File: config.mk
export PLATFORM = asap7
export DESIGN_NAME = tile_pixel_assembler_flat
export DESIGN_NICKNAME = d
export VERILOG_FILES = /design/src/rtl/tile_pixel_assembler_if.sv /design/src/rtl/tile_pixel_assembler.sv /design/src/flat_wrapper.sv
export SDC_FILE = /design/constraint.sdc
export NUM_CORES = 1
export LEC_CHECK = 0
export ABC_AREA = 1
export BUFFER_PORTS_ARGS = -buffer_cell BUFx2_ASAP7_75t_R
export CORE_MARGIN = 2.5
export CORE_UTILIZATION = 45
export CORNER = BC
export CTS_BUF_LIST = BUFx4_ASAP7_75t_R BUFx8_ASAP7_75t_R
export DETAILED_ROUTE_END_ITERATION = 12
export GPL_ROUTABILITY_DRIVEN = 0
export MAX_ROUTING_LAYER = M5
export PLACE_DENSITY = 0.78
export SLEW_MARGIN = 40
export SYNTH_ARGS = -nofsm -noshare
export SYNTH_HDL_FRONTEND = slang
export SYNTH_SLANG_ARGS = --single-unit
File: constraint.sdc
# times in ps, capacitances in fF
create_clock -name clock -period 529 [get_ports clock]
set_clock_uncertainty 10 [all_clocks]
set_input_delay 105.8 -clock clock [delete_from_list [all_inputs] [get_ports clock]]
set_output_delay 105.8 -clock clock [all_outputs]
set_load 3 [all_outputs]
File: src/rtl/tile_pixel_assembler_if.sv
// Pixel-assembler bus: shifter-side tile inputs plus the registered pixel stream
// toward the line-buffer writer.
interface tile_pixel_assembler_if #(
    parameter int unsigned XW = 10
);
    logic          load_n;
    logic [5:0]    ser_in;
    logic          attr_hflip;
    logic [3:0]    attr_palette;
    logic          attr_prio;
    logic [XW-1:0] x_start;

    logic          pix_valid;
    logic [XW-1:0] pix_x;
    logic [6:0]    pix_color;
    logic          pix_opaque;
    logic          pix_prio;
    logic          tile_done;

    modport master (
        output load_n, ser_in, attr_hflip, attr_palette, attr_prio, x_start,
        input  pix_valid, pix_x, pix_color, pix_opaque, pix_prio, tile_done
    );

    modport slave (
        input  load_n, ser_in, attr_hflip, attr_palette, attr_prio, x_start,
        output pix_valid, pix_x, pix_color, pix_opaque, pix_prio, tile_done
    );
endinterface

File: src/rtl/tile_pixel_assembler.sv
// Turns the 3-plane shifter's serial streams into one registered pixel per clock,
// with per-tile flip/palette/priority, screen X tracking and window gating.
module tile_pixel_assembler #(
    parameter int unsigned XW   = 10,
    parameter int unsigned HVIS = 384
) (
    input  logic                   clock,
    input  logic                   reset_n,
    tile_pixel_assembler_if.slave  bus
);

    typedef enum logic {ST_IDLE, ST_ACTIVE} state_t;

    state_t        state_q, state_d;
    logic [2:0]    k_q, k_d;
    logic          hflip_q, hflip_d;
    logic [3:0]    pal_q, pal_d;
    logic          prio_q, prio_d;
    logic [XW-1:0] xs_q, xs_d;

    logic          valid_q, valid_d;
    logic [XW-1:0] x_q, x_d;
    logic [6:0]    color_q, color_d;
    logic          opaque_q, opaque_d;
    logic          pprio_q, pprio_d;
    logic          done_q, done_d;

    logic [2:0]    idx;
    logic [XW-1:0] cur_x;

    always_ff @(posedge clock or negedge reset_n) begin
        if (!reset_n) begin
            state_q  <= ST_IDLE;
            k_q      <= '0;
            hflip_q  <= 1'b0;
            pal_q    <= '0;
            prio_q   <= 1'b0;
            xs_q     <= '0;
            valid_q  <= 1'b0;
            x_q      <= '0;
            color_q  <= '0;
            opaque_q <= 1'b0;
            pprio_q  <= 1'b0;
            done_q   <= 1'b0;
        end else begin
            state_q  <= state_d;
            k_q      <= k_d;
            hflip_q  <= hflip_d;
            pal_q    <= pal_d;
            prio_q   <= prio_d;
            xs_q     <= xs_d;
            valid_q  <= valid_d;
            x_q      <= x_d;
            color_q  <= color_d;
            opaque_q <= opaque_d;
            pprio_q  <= pprio_d;
            done_q   <= done_d;
        end
    end

    // A load always wins: it restarts the tile even mid-stream, truncating the old one.
    always_comb begin
        state_d = state_q;
        k_d     = k_q;
        hflip_d = hflip_q;
        pal_d   = pal_q;
        prio_d  = prio_q;
        xs_d    = xs_q;
        if (!bus.load_n) begin
            state_d = ST_ACTIVE;
            k_d     = '0;
            hflip_d = bus.attr_hflip;
            pal_d   = bus.attr_palette;
            prio_d  = bus.attr_prio;
            xs_d    = bus.x_start;
        end else if (state_q == ST_ACTIVE) begin
            if (k_q == 3'd7) begin
                state_d = ST_IDLE;
                k_d     = '0;
            end else begin
                k_d = k_q + 3'd1;
            end
        end
    end

    // Pixel sampled at this edge uses the attributes held before any capture at the same edge.
    always_comb begin
        for (int unsigned p = 0; p < 3; p++) begin
            idx[p] = hflip_q ? bus.ser_in[2*p+1] : bus.ser_in[2*p];
        end
        cur_x    = xs_q + XW'(k_q);
        valid_d  = 1'b0;
        x_d      = '0;
        color_d  = '0;
        opaque_d = 1'b0;
        pprio_d  = 1'b0;
        done_d   = 1'b0;
        if (state_q == ST_ACTIVE) begin
            valid_d  = 32'(cur_x) < HVIS;
            x_d      = cur_x;
            color_d  = {pal_q, idx};
            opaque_d = |idx;
            pprio_d  = prio_q;
            done_d   = (k_q == 3'd7);
        end
    end

    assign bus.pix_valid  = valid_q;
    assign bus.pix_x      = x_q;
    assign bus.pix_color  = color_q;
    assign bus.pix_opaque = opaque_q;
    assign bus.pix_prio   = pprio_q;
    assign bus.tile_done  = done_q;

endmodule

File: src/flat_wrapper.sv
// flat-port wrapper written by rule: the top's interface ports become plain ports
module tile_pixel_assembler_flat 
#(
    parameter int unsigned XW   = 10,
    parameter int unsigned HVIS = 384
)
  (clock, reset_n, bus_load_n, bus_ser_in, bus_attr_hflip, bus_attr_palette, bus_attr_prio, bus_x_start, bus_pix_valid, bus_pix_x, bus_pix_color, bus_pix_opaque, bus_pix_prio, bus_tile_done);
  tile_pixel_assembler_if #(.XW(XW)) bus_i ();
  input  logic clock;
  input  logic reset_n;
  input wire logic [$bits(bus_i.load_n)-1:0] bus_load_n;
  input wire logic [$bits(bus_i.ser_in)-1:0] bus_ser_in;
  input wire logic [$bits(bus_i.attr_hflip)-1:0] bus_attr_hflip;
  input wire logic [$bits(bus_i.attr_palette)-1:0] bus_attr_palette;
  input wire logic [$bits(bus_i.attr_prio)-1:0] bus_attr_prio;
  input wire logic [$bits(bus_i.x_start)-1:0] bus_x_start;
  output wire logic [$bits(bus_i.pix_valid)-1:0] bus_pix_valid;
  output wire logic [$bits(bus_i.pix_x)-1:0] bus_pix_x;
  output wire logic [$bits(bus_i.pix_color)-1:0] bus_pix_color;
  output wire logic [$bits(bus_i.pix_opaque)-1:0] bus_pix_opaque;
  output wire logic [$bits(bus_i.pix_prio)-1:0] bus_pix_prio;
  output wire logic [$bits(bus_i.tile_done)-1:0] bus_tile_done;
  assign bus_i.load_n = bus_load_n;
  assign bus_i.ser_in = bus_ser_in;
  assign bus_i.attr_hflip = bus_attr_hflip;
  assign bus_i.attr_palette = bus_attr_palette;
  assign bus_i.attr_prio = bus_attr_prio;
  assign bus_i.x_start = bus_x_start;
  assign bus_pix_valid = bus_i.pix_valid;
  assign bus_pix_x = bus_i.pix_x;
  assign bus_pix_color = bus_i.pix_color;
  assign bus_pix_opaque = bus_i.pix_opaque;
  assign bus_pix_prio = bus_i.pix_prio;
  assign bus_tile_done = bus_i.tile_done;
  tile_pixel_assembler #(.XW(XW), .HVIS(HVIS)) u_core (.clock(clock), .reset_n(reset_n), .bus(bus_i));
endmodule
==> results of run 1 <==
-- worst min-delay path by stage --
stage | depth (start not counted) | endpoint | slack (ps) | startpoint
2_1_floorplan | 1 | u_core.bus.pix_color[3]$_DFF_PN0_ | 31 | u_core.pal_q[0]$_DFFE_PN0N_
3_3_place_gp | 1 | u_core.bus.pix_prio$_DFF_PN0_ | 32 | u_core.prio_q$_DFFE_PN0N_
3_5_place_dp | 1 | u_core.bus.pix_color[5]$_DFF_PN0_ | 32 | u_core.pal_q[2]$_DFFE_PN0N_
4_1_cts | 1 | u_core.bus.pix_prio$_DFF_PN0_ | 32 | u_core.prio_q$_DFFE_PN0N_
5_1_grt | 1 | u_core.bus.pix_prio$_DFF_PN0_ | 34 | u_core.prio_q$_DFFE_PN0N_
6_report | 1 | u_core.bus.pix_prio$_DFF_PN0_ | 31 | u_core.prio_q$_DFFE_PN0N_
-- through the flow --
| step | hold WS [ps] | total power [mW] | setup slack [ps] | cell area, µm² | util [%] |
|---|---|---|---|---|---|
| 3_3_place_gp | 32.2 | 0.182 | 303 | 33.9 | 57.3 |
| 2_1_floorplan | 30.6 | 0.167 | 320 | 29.9 | - |
| 3_5_place_dp | 32.3 | 0.183 | 304 | 33.9 | 57.3 |
| 4_1_cts | 32.1 | 0.257 | 305 | 34.8 | 58.8 |
| 6_report | 31.3 | 0.255 | 306 | 34.8 | 58.8 |
| 5_1_grt | 33.9 | 0.264 | 302 | 34.8 | 58.8 |
-- logic make-up after synthesis --
family                   after synthesis  synth area share [%]
buffers and inverters                 43                  8.40
AND/OR/NAND/NOR                       65                  21.8
adder cells (fa/ha/maj)                1                 0.726
AO/OA/AOI/OAI                         36                  13.7
flip-flops                            41                  55.3
other                                  1                 0.156
-- flip-flops by register name (all words and copies together), names as in the netlist, 3 cells and up --
name and cells:
u_core.bus.pix_color 7, u_core.bus.pix_x 10, u_core.k_q 3, u_core.pal_q 4, u_core.xs_q 10
-- report_power, final --
group	switching, mW	internal (mW)
clock network	0.0357	0.0402
registers	0.00989	0.111
logic	0.0314	0.0268
-- critical path: cells and delay by family, from the launching register on --
kind                   cells  cell delay, ps
buffers and inverters      2              25
DFF                        1              41
-- final cells by class --
| cell class | instances | share of cell area (%) |
|---|---|---|
| Multi-Input combinational cell | 102 | 29.2 |
| Tap cell | 56 | 4.69 |
| Sequential cell | 41 | 44.6 |
| Inverter | 34 | 4.27 |
| Clock inverter | 1 | 0.167 |
| Clock buffer | 7 | 2.47 |
| Tie cell | 41 | 5.15 |
| Timing Repair Buffer | 45 | 9.42 |
-- Yosys cell counts, types with 2 or more instances --
cell type	count
AOI21x1	4
AO21x1	2
OA21x2	24
NAND3x1	3
BUFx6f	3
AND3x1	9
DFFASRHQNx1	41
NAND2x1	32
NOR2x1	12
AND2x2	3
OAI21x1	3
BUFx2	6
NOR2x2	2
INVx1	34
-- layer usage --
metal	vias to the layer above	track usage, %	wire (µm)	share of wire, %
M3	77	6.46	211	44
M1	693	-	-	-
M7	-	-	0	0
M6	0	-	0	0
M4	31	2.63	62	13
M5	0	2.59	56	12
M2	869	6.19	147	31
==> results.sh, run 1 <==
export IMPL_grt_max_degree=42
export IMPL_clkLatencyLatePin_ps=41
export IMPL_holdCritPathClass="register to register"
export IMPL_io_buffers=45
export IMPL_drv_cap=0
export IMPL_drt_first_pass_iters=2
export IMPL_p_per_area_nw_per_um2=7320
export IMPL_ys_seq_area_share_pct=55.3
export IMPL_cts_sinks=41
export IMPL_multi_input_area_um2=10.2
export IMPL_path_clk_slew_ps=17
export IMPL_cts_buffers=5
export IMPL_regArea_um2=15.5
export IMPL_syn_inst=187
export IMPL_die_h_um=12.9
export IMPL_synth_area_top_cells="DFFASRHQNx1, NAND2x1, OA21x2"
export IMPL_critPathLaunchType="register"
export IMPL_status="finished clean"
export IMPL_dieArea_um2=167
export IMPL_synth_warnings=1
export IMPL_grt_pass1_vias=1644
export IMPL_path_cells="INVx1 -> BUFx2"
export IMPL_diodes=0
export IMPL_finalSetupViolations=0
export IMPL_placed_cells=319
export IMPL_irDropWorstVdd_v=0.00168
export IMPL_syn_area_per_cell_um2=0.150
export IMPL_crit_path_start="u_core.bus.pix_color[3]$_DFF_PN0_"
export IMPL_start_util_pct=47.5
export IMPL_final_cell_mix="BUFx2, DFFASRHQNx1, TIEHIx1"
export IMPL_r2r_end="u_core.bus.pix_opaque$_DFF_PN0_"
export IMPL_crit_fanout=1
export IMPL_drc=0
export IMPL_drtAntennaViolNets=0
export IMPL_coreArea_um2=59.2
export IMPL_vias=1670
export IMPL_cts_root_buf="BUFx4"
export IMPL_htreeDepth=2
export IMPL_final_cells=327
export IMPL_first_iter_violations=39
export IMPL_hold_viol=0
export IMPL_worstPathArrival_ps=107
export IMPL_ff2ff_path_depth=4
export IMPL_yosysTopAreaCellShare_pct=55.3
export IMPL_routed_wl_um=477
export IMPL_slowest_stage="DFFASRHQNx1"
export IMPL_relSlewSlack_pct=57.4
export IMPL_avgViaCountPerCell=5.11
export IMPL_synth_top_cell_by_area="DFFASRHQNx1"
export IMPL_yosys_register_bits=41
export IMPL_ys_flop_type="DFFASRHQNx1"
export IMPL_cts_resized=0
export IMPL_yosysUniqueCellTypes=23
export IMPL_fmaxAchievable_mhz=4490
export IMPL_async_flop_share_pct=100
export IMPL_critical_path_reg2reg_startpoint="u_core.state_q$_DFF_PN0_"
export IMPL_reg2reg_setup_slack_ps=312
export IMPL_overflow=0
export IMPL_netlist_area_um2=28.1
export IMPL_grt_pass1_wl_um=764
export IMPL_end_kind="output port"
export IMPL_ctsHoldBuffers=0
export IMPL_required_ps=413
export IMPL_io_pins=46
export IMPL_n_fill_cell=322
export IMPL_routedWlPerCell_um=1.46
export IMPL_slew_viol_final=0
export IMPL_fin_crit_sh_pct=42.1
export IMPL_final_nets=296
export IMPL_cts_setup_buffers=0
export IMPL_layout_commonest_cell="BUFx2"
export IMPL_tritoncts="built"
export IMPL_grt_util_all_layers_pct=4.66
export IMPL_endpoint="bus_pix_color[3]"
export IMPL_worstSetupPathType="register to output port"
export IMPL_drive_gt1_share_pct=31.4
export IMPL_synthToLayoutAreaGrowth_pct=23.8
export IMPL_max_stage_delay_ps=41
export IMPL_clock_path_buffers=2
export IMPL_tns_ps=0
export IMPL_fin_crit_ps=223
export IMPL_rsz0062_at_grt="no"
export IMPL_leakage_nw=16.0
export IMPL_dpl_hpwl_um=390
export IMPL_worst_slew_pin_slew_ps=136
export IMPL_rows=28
export IMPL_die_w_um=12.9
No activity file was read; power rests on OpenSTA's default activity.
==> run 2, diff against run 1 <==
- ABC_AREA: 1 -> 0
- PLACE_DENSITY: 0.78 -> 0.81
- clock period: 529 -> 195 ps (I/O delays scaled with it)
==> results.sh, run 2 <==
export IMPL_status="finished clean"
export IMPL_ff2ff_path_depth=5
export IMPL_grt_pass1_vias=1723
export IMPL_finalSetupViolations=0
export IMPL_worst_slew_pin_slew_ps=139
export IMPL_leakage_nw=16.5
export IMPL_critPathLaunchType="register"
export IMPL_p_total_mw=0.677
export IMPL_irDropWorstVdd_v=0.00388
export IMPL_layout_commonest_cell="BUFx2"
export IMPL_drv_cap=0
export IMPL_drive_gt1_share_pct=41.3
export IMPL_netlist_area_um2=27.7
export IMPL_syn_inst=172
export IMPL_synthTopCellsByCount="DFFASRHQNx1, INVx1, AND2x2, AO21x1, NAND2x1"
export IMPL_start_util_pct=47.0
export IMPL_synth_top_cell_by_area="DFFASRHQNx1"
export IMPL_hold_viol=0
export IMPL_fin_crit_ps=184
export IMPL_p_per_area_nw_per_um2=18600
export IMPL_fin_crit_sh_pct=94.1
export IMPL_r2r_end="u_core.bus.pix_x[9]$_DFF_PN0_"
export IMPL_final_cell_mix="BUFx2, DFFASRHQNx1, TIEHIx1"
export IMPL_coreArea_um2=58.8
export IMPL_cts_root_buf="BUFx4"
export IMPL_stdcell_area_um2=36.3
export IMPL_yosysTopAreaCellShare_pct=56.2
export IMPL_routed_wl_um=482
export IMPL_die_h_um=12.8
export IMPL_dieArea_um2=165
export IMPL_yosys_register_bits=41
export IMPL_vias=1703
export IMPL_io_pins=46
export IMPL_grt_pass1_wl_um=791
export IMPL_tritoncts="built"
export IMPL_diodes=0
export IMPL_clkLatencyLatePin_ps=41
export IMPL_cts_setup_buffers=0
export IMPL_relSlewSlack_pct=56.7
export IMPL_rows=28
export IMPL_clock_path_buffers=2
export IMPL_crit_path_start="u_core.k_q[1]$_DFFE_PN0P_"
export IMPL_ctsHoldBuffers=14
export IMPL_cts_buffers=5
export IMPL_synth_warnings=1
export IMPL_required_ps=213
export IMPL_path_clk_slew_ps=16
export IMPL_final_nets=307
export IMPL_overflow=0
export IMPL_fmaxAchievable_mhz=5450
export IMPL_async_flop_share_pct=100
export IMPL_end_kind="register"
export IMPL_synthToLayoutAreaGrowth_pct=31.4
export IMPL_drc=0
export IMPL_cts_resized=0
export IMPL_die_w_um=12.8
export IMPL_dpl_hpwl_um=403
export IMPL_avgViaCountPerCell=5.05
export IMPL_placed_cell_area_um2=34.4
export IMPL_drt_first_pass_iters=2
export IMPL_crit_fanout=5
export IMPL_drtAntennaViolNets=0
export IMPL_critical_path_reg2reg_startpoint="u_core.k_q[1]$_DFFE_PN0P_"
export IMPL_yosys_cell_count_top_type="DFFASRHQNx1"
export IMPL_fin_util_pct=61.8
export IMPL_reg2reg_setup_slack_ps=11
export IMPL_pre_cts_slack_ps=13.3
export IMPL_worstPathArrival_ps=202
export IMPL_holdCritPathClass="primary input to async pin"
export IMPL_grt_max_degree=42
export IMPL_syn_area_per_cell_um2=0.161
export IMPL_synth_area_top_cells="DFFASRHQNx1, AND2x2, INVx1"
export IMPL_cts_sinks=41
export IMPL_rsz0062_at_grt="no"
export IMPL_ys_seq_area_share_pct=56.2
export IMPL_slew_viol_final=0
export IMPL_routedWlPerCell_um=1.43
export IMPL_io_buffers=45
export IMPL_grt_util_all_layers_pct=4.82
export IMPL_tns_ps=0
export IMPL_endpoint="u_core.bus.pix_x[9]$_DFF_PN0_"
export IMPL_setup_slack_ps=11.4
export IMPL_worstSetupPathType="register to register"
export IMPL_yosysUniqueCellTypes=26
export IMPL_ys_flop_type="DFFASRHQNx1"
export IMPL_first_iter_violations=62
export IMPL_htreeDepth=2
[run 2: changes by cell type in the layout (fill, tap and decap cells not counted), sizes merged, moves of 8 or more]
cell	before	now
NAND2	32	10
BUF	52	76
NOR2	14	6
AND2	3	22
OA21	24	3
AO21	2	14
[run 2: routing by layer]
metal	vias up	GRT usage, %	wire length (µm)
M2	885	6.55	162
M1	709	-	-
M4	32	2.01	50
M6	0	-	0
M3	77	7.22	227
M5	0	2.44	42
M7	-	-	0
[run 2: power breakdown]
part           switching (mW)  internal [mW]
clock network          0.0925         0.0965
registers              0.0205          0.290
logic                  0.0869         0.0903
total                   0.200          0.477
[run 2: cell families (layout without fill, tap and decap cells)]
kind of cell               Yosys count  in the layout  synth area share [%]
AOI/OAI and AO/OA                   35             35                  15.9
xor gates and xnor gates             6              6                  3.48
adders and majority gates            1              1                 0.738
buffers and inverters               37            106                  7.01
DFF                                 41             41                  56.2
other                                1             41                 0.158
and+or+nand+nor                     51             51                  16.5
[run 2: final cells by class]
cell class	instances	area [µm²]
clock buffer	7	0.787
fill	316	22.4
inverter	30	1.31
multi-input combinational	93	10.1
sequential	41	15.5
tap	56	1.63
tie	41	1.79
timing repair buffer	69	5.15
[run 2: how the worst min path moves through the flow]
stage,start,to,slack (ps)
global route,bus_attr_palette[0],u_core.pal_q[0]$_DFFE_PN0N_,8
floorplan,reset_n,u_core.bus.pix_color[0]$_DFF_PN0_,12
detailed placement,u_core.pal_q[3]$_DFFE_PN0N_,u_core.pal_q[3]$_DFFE_PN0N_,30
CTS,bus_x_start[0],u_core.xs_q[0]$_DFFE_PN0N_,0.3
finish,reset_n,u_core.bus.pix_color[0]$_DFF_PN0_,5
global placement,u_core.prio_q$_DFFE_PN0N_,u_core.prio_q$_DFFE_PN0N_,29
[run 2: metrics by stage]
stage               hold slack, ps  std cells
global route                  8.05        337
global placement              29.1        314
CTS                          0.347        335
detailed placement            29.5        314
finish                        4.63        337
floorplan                     12.1        212
[run 2: worst max-delay path, cell delays in order (launching register included)]
cell         delay, ps
DFFASRHQNx1         44
BUFx3               21
AO211x2             23
AOI211x1            23
AND5x1              33
OA21x2              16
==> run 3, diff against run 2 <==
- MAX_ROUTING_LAYER: M5 -> not set
- TNS_END_PERCENT: not set -> 1
==> results.sh, run 3 (synthesis gave the netlist of run 2 again) <==
export IMPL_grt_pass1_vias=1661
export IMPL_cts_setup_buffers=0
export IMPL_route_m4_wl_um=55
export IMPL_wl_m2_um=157
export IMPL_status="finished clean"
export IMPL_cts_resized=0
export IMPL_worstHoldPathCells=3
export IMPL_vias=1726
export IMPL_cts_buffers=5
export IMPL_placed_cells=314
export IMPL_critPathBufInv=1
export IMPL_fin_crit_ps=183
export IMPL_io_pins=46
export IMPL_final_cells=338
export IMPL_rows=28
export IMPL_cts_root_buf="BUFx4"
export IMPL_switching_share_pct=30.0
export IMPL_first_iter_violations=26
export IMPL_grt_util_all_layers_pct=3.72
export IMPL_path_depth=5
export IMPL_tns_ps=0
export IMPL_overflow=0
export IMPL_coreArea_um2=58.8
export IMPL_io_buffers=45
export IMPL_dpl_hpwl_um=400
export IMPL_critPathLaunchType="register"
export IMPL_path_clk_slew_ps=17
export IMPL_comb_power_share_pct=25.9
export IMPL_worstSetupPathType="register to register"
export IMPL_clkLatencyLatePin_ps=41
export IMPL_clock_path_buffers=2
export IMPL_slowest_stage="DFFASRHQNx1"
export IMPL_relSlewSlack_pct=58.5
export IMPL_switching_power_mw=0.205
export IMPL_final_cell_mix="BUFx2, DFFASRHQNx1, TIEHIx1"
export IMPL_route_m3_wl_um=231
export IMPL_end_kind="register"
export IMPL_dieArea_um2=165
export IMPL_die_h_um=12.8
export IMPL_cts_sinks=41
export IMPL_worstPathArrival_ps=203
export IMPL_ctsHoldBuffers=16
export IMPL_routedWlPerCell_um=1.44
export IMPL_grt_max_degree=42
export IMPL_holdCritPathClass="primary input to register"
export IMPL_routed_wl_um=487
export IMPL_diodes=0
export IMPL_fin_crit_sh_pct=93.9
export IMPL_rsz0062_at_grt="no"
export IMPL_irDropWorstVdd_v=0.00436
export IMPL_p_per_area_nw_per_um2=18800
export IMPL_ff2ff_path_depth=5
export IMPL_seq_power_share_pct=45.3
export IMPL_path_cells="BUFx3 -> AO211x2 -> AOI211x1 -> AND5x1 -> OA21x2"
export IMPL_finalSetupViolations=0
export IMPL_synthToLayoutAreaGrowth_pct=31.7
export IMPL_drtAntennaViolNets=0
export IMPL_drive_gt1_share_pct=41.5
export IMPL_n_fill_cell=300
export IMPL_drt_first_pass_iters=3
export IMPL_slew_viol_final=0
export IMPL_tritoncts="built"
export IMPL_hold_viol=0
export IMPL_worst_slew_pin_slew_ps=133
export IMPL_required_ps=215
export IMPL_avgViaCountPerCell=5.11
export IMPL_start_util_pct=47.0
export IMPL_drv_cap=0
export IMPL_crit_family="compound AO/OA/AOI/OAI gates"
export IMPL_p_int_mw=0.480
export IMPL_die_w_um=12.8
export IMPL_crit_fanout=5
export IMPL_leakage_nw=16.6
export IMPL_grt_pass1_wl_um=790
export IMPL_p_clk_share_pct=28.8
export IMPL_htreeDepth=2
export IMPL_max_stage_delay_ps=44
export IMPL_reg2reg_setup_slack_ps=12
export IMPL_drc=0
export IMPL_layout_commonest_cell="BUFx2"
export IMPL_fmaxAchievable_mhz=5460
export IMPL_final_nets=307
-- run 3: cell types whose count changed in the layout (fill, tap and decap cells not counted), sizes merged --
cell  previous run  this run
INV             30        31
-- run 3: final timing paths --
path	to	start
worst max register to register	u_core.bus.pix_x[9]$_DFF_PN0_	u_core.k_q[1]$_DFFE_PN0P_
max in group asynchronous	u_core.state_q$_DFF_PN0_	reset_n
worst min register to register	u_core.pal_q[0]$_DFFE_PN0N_	u_core.pal_q[0]$_DFFE_PN0N_
min in group asynchronous	u_core.bus.pix_color[0]$_DFF_PN0_	reset_n
worst min-delay path	u_core.xs_q[1]$_DFFE_PN0N_	bus_load_n
worst max-delay path	u_core.bus.pix_x[9]$_DFF_PN0_	u_core.k_q[1]$_DFFE_PN0P_
-- run 3: layer usage --
layer	global-route usage, %	share of wire [%]
M7	0	0
M6	0	0
M5	2.44	8.6
M4	1.72	11
M3	7.18	47
M2	6.93	32
-- run 3: worst reg2reg max path, delay by kind of cell, from the launching register on --
family          cells  stage delay, ps
compound gates      3              63
simple gates        1              33
flops               1              44
buf+inv             1              22
-- run 3: cell type report --
cell class | instances | area [µm²] | share of cell area, %
Clock buffer | 7 | 0.787 | 2.16
Clock inverter | 1 | 0.0729 | 0.200
Inverter | 30 | 1.31 | 3.60
Multi-Input combinational cell | 93 | 10.1 | 27.8
Sequential cell | 41 | 15.5 | 42.7
Tap cell | 56 | 1.63 | 4.48
Tie cell | 41 | 1.79 | 4.92
Timing Repair Buffer | 69 | 5.15 | 14.1
-- run 3: per-stage QoR --
| step | power [mW] | util, % | hold slack [ps] | worst slack (ps) | cell area, µm² |
|---|---|---|---|---|---|
| after global routing | 0.707 | 62.0 | 7.88 | 6.35 | 36.4 |
| after CTS | 0.691 | 62.0 | 7.14 | 10.8 | 36.4 |
| final | 0.685 | 62.0 | 7.54 | 11.9 | 36.4 |
| after global placement | 0.487 | 58.5 | 29.1 | 16.8 | 34.4 |
| after floorplan | 0.436 | - | 12.1 | 12.9 | 29.4 |
| after detailed placement | 0.490 | 58.5 | 29.5 | 13.0 | 34.4 |
-- run 3: power by group through the flow --
| stage | clock [mW] | combinational [mW] | sequential, mW |
|---|---|---|---|
| after floorplan | 0 | 0.120 | 0.316 |
| after detailed placement | 0 | 0.172 | 0.318 |
| after global routing | 0.206 | 0.188 | 0.313 |
| final | 0.197 | 0.177 | 0.311 |
| after CTS | 0.201 | 0.180 | 0.311 |
| after global placement | 0 | 0.171 | 0.317 |
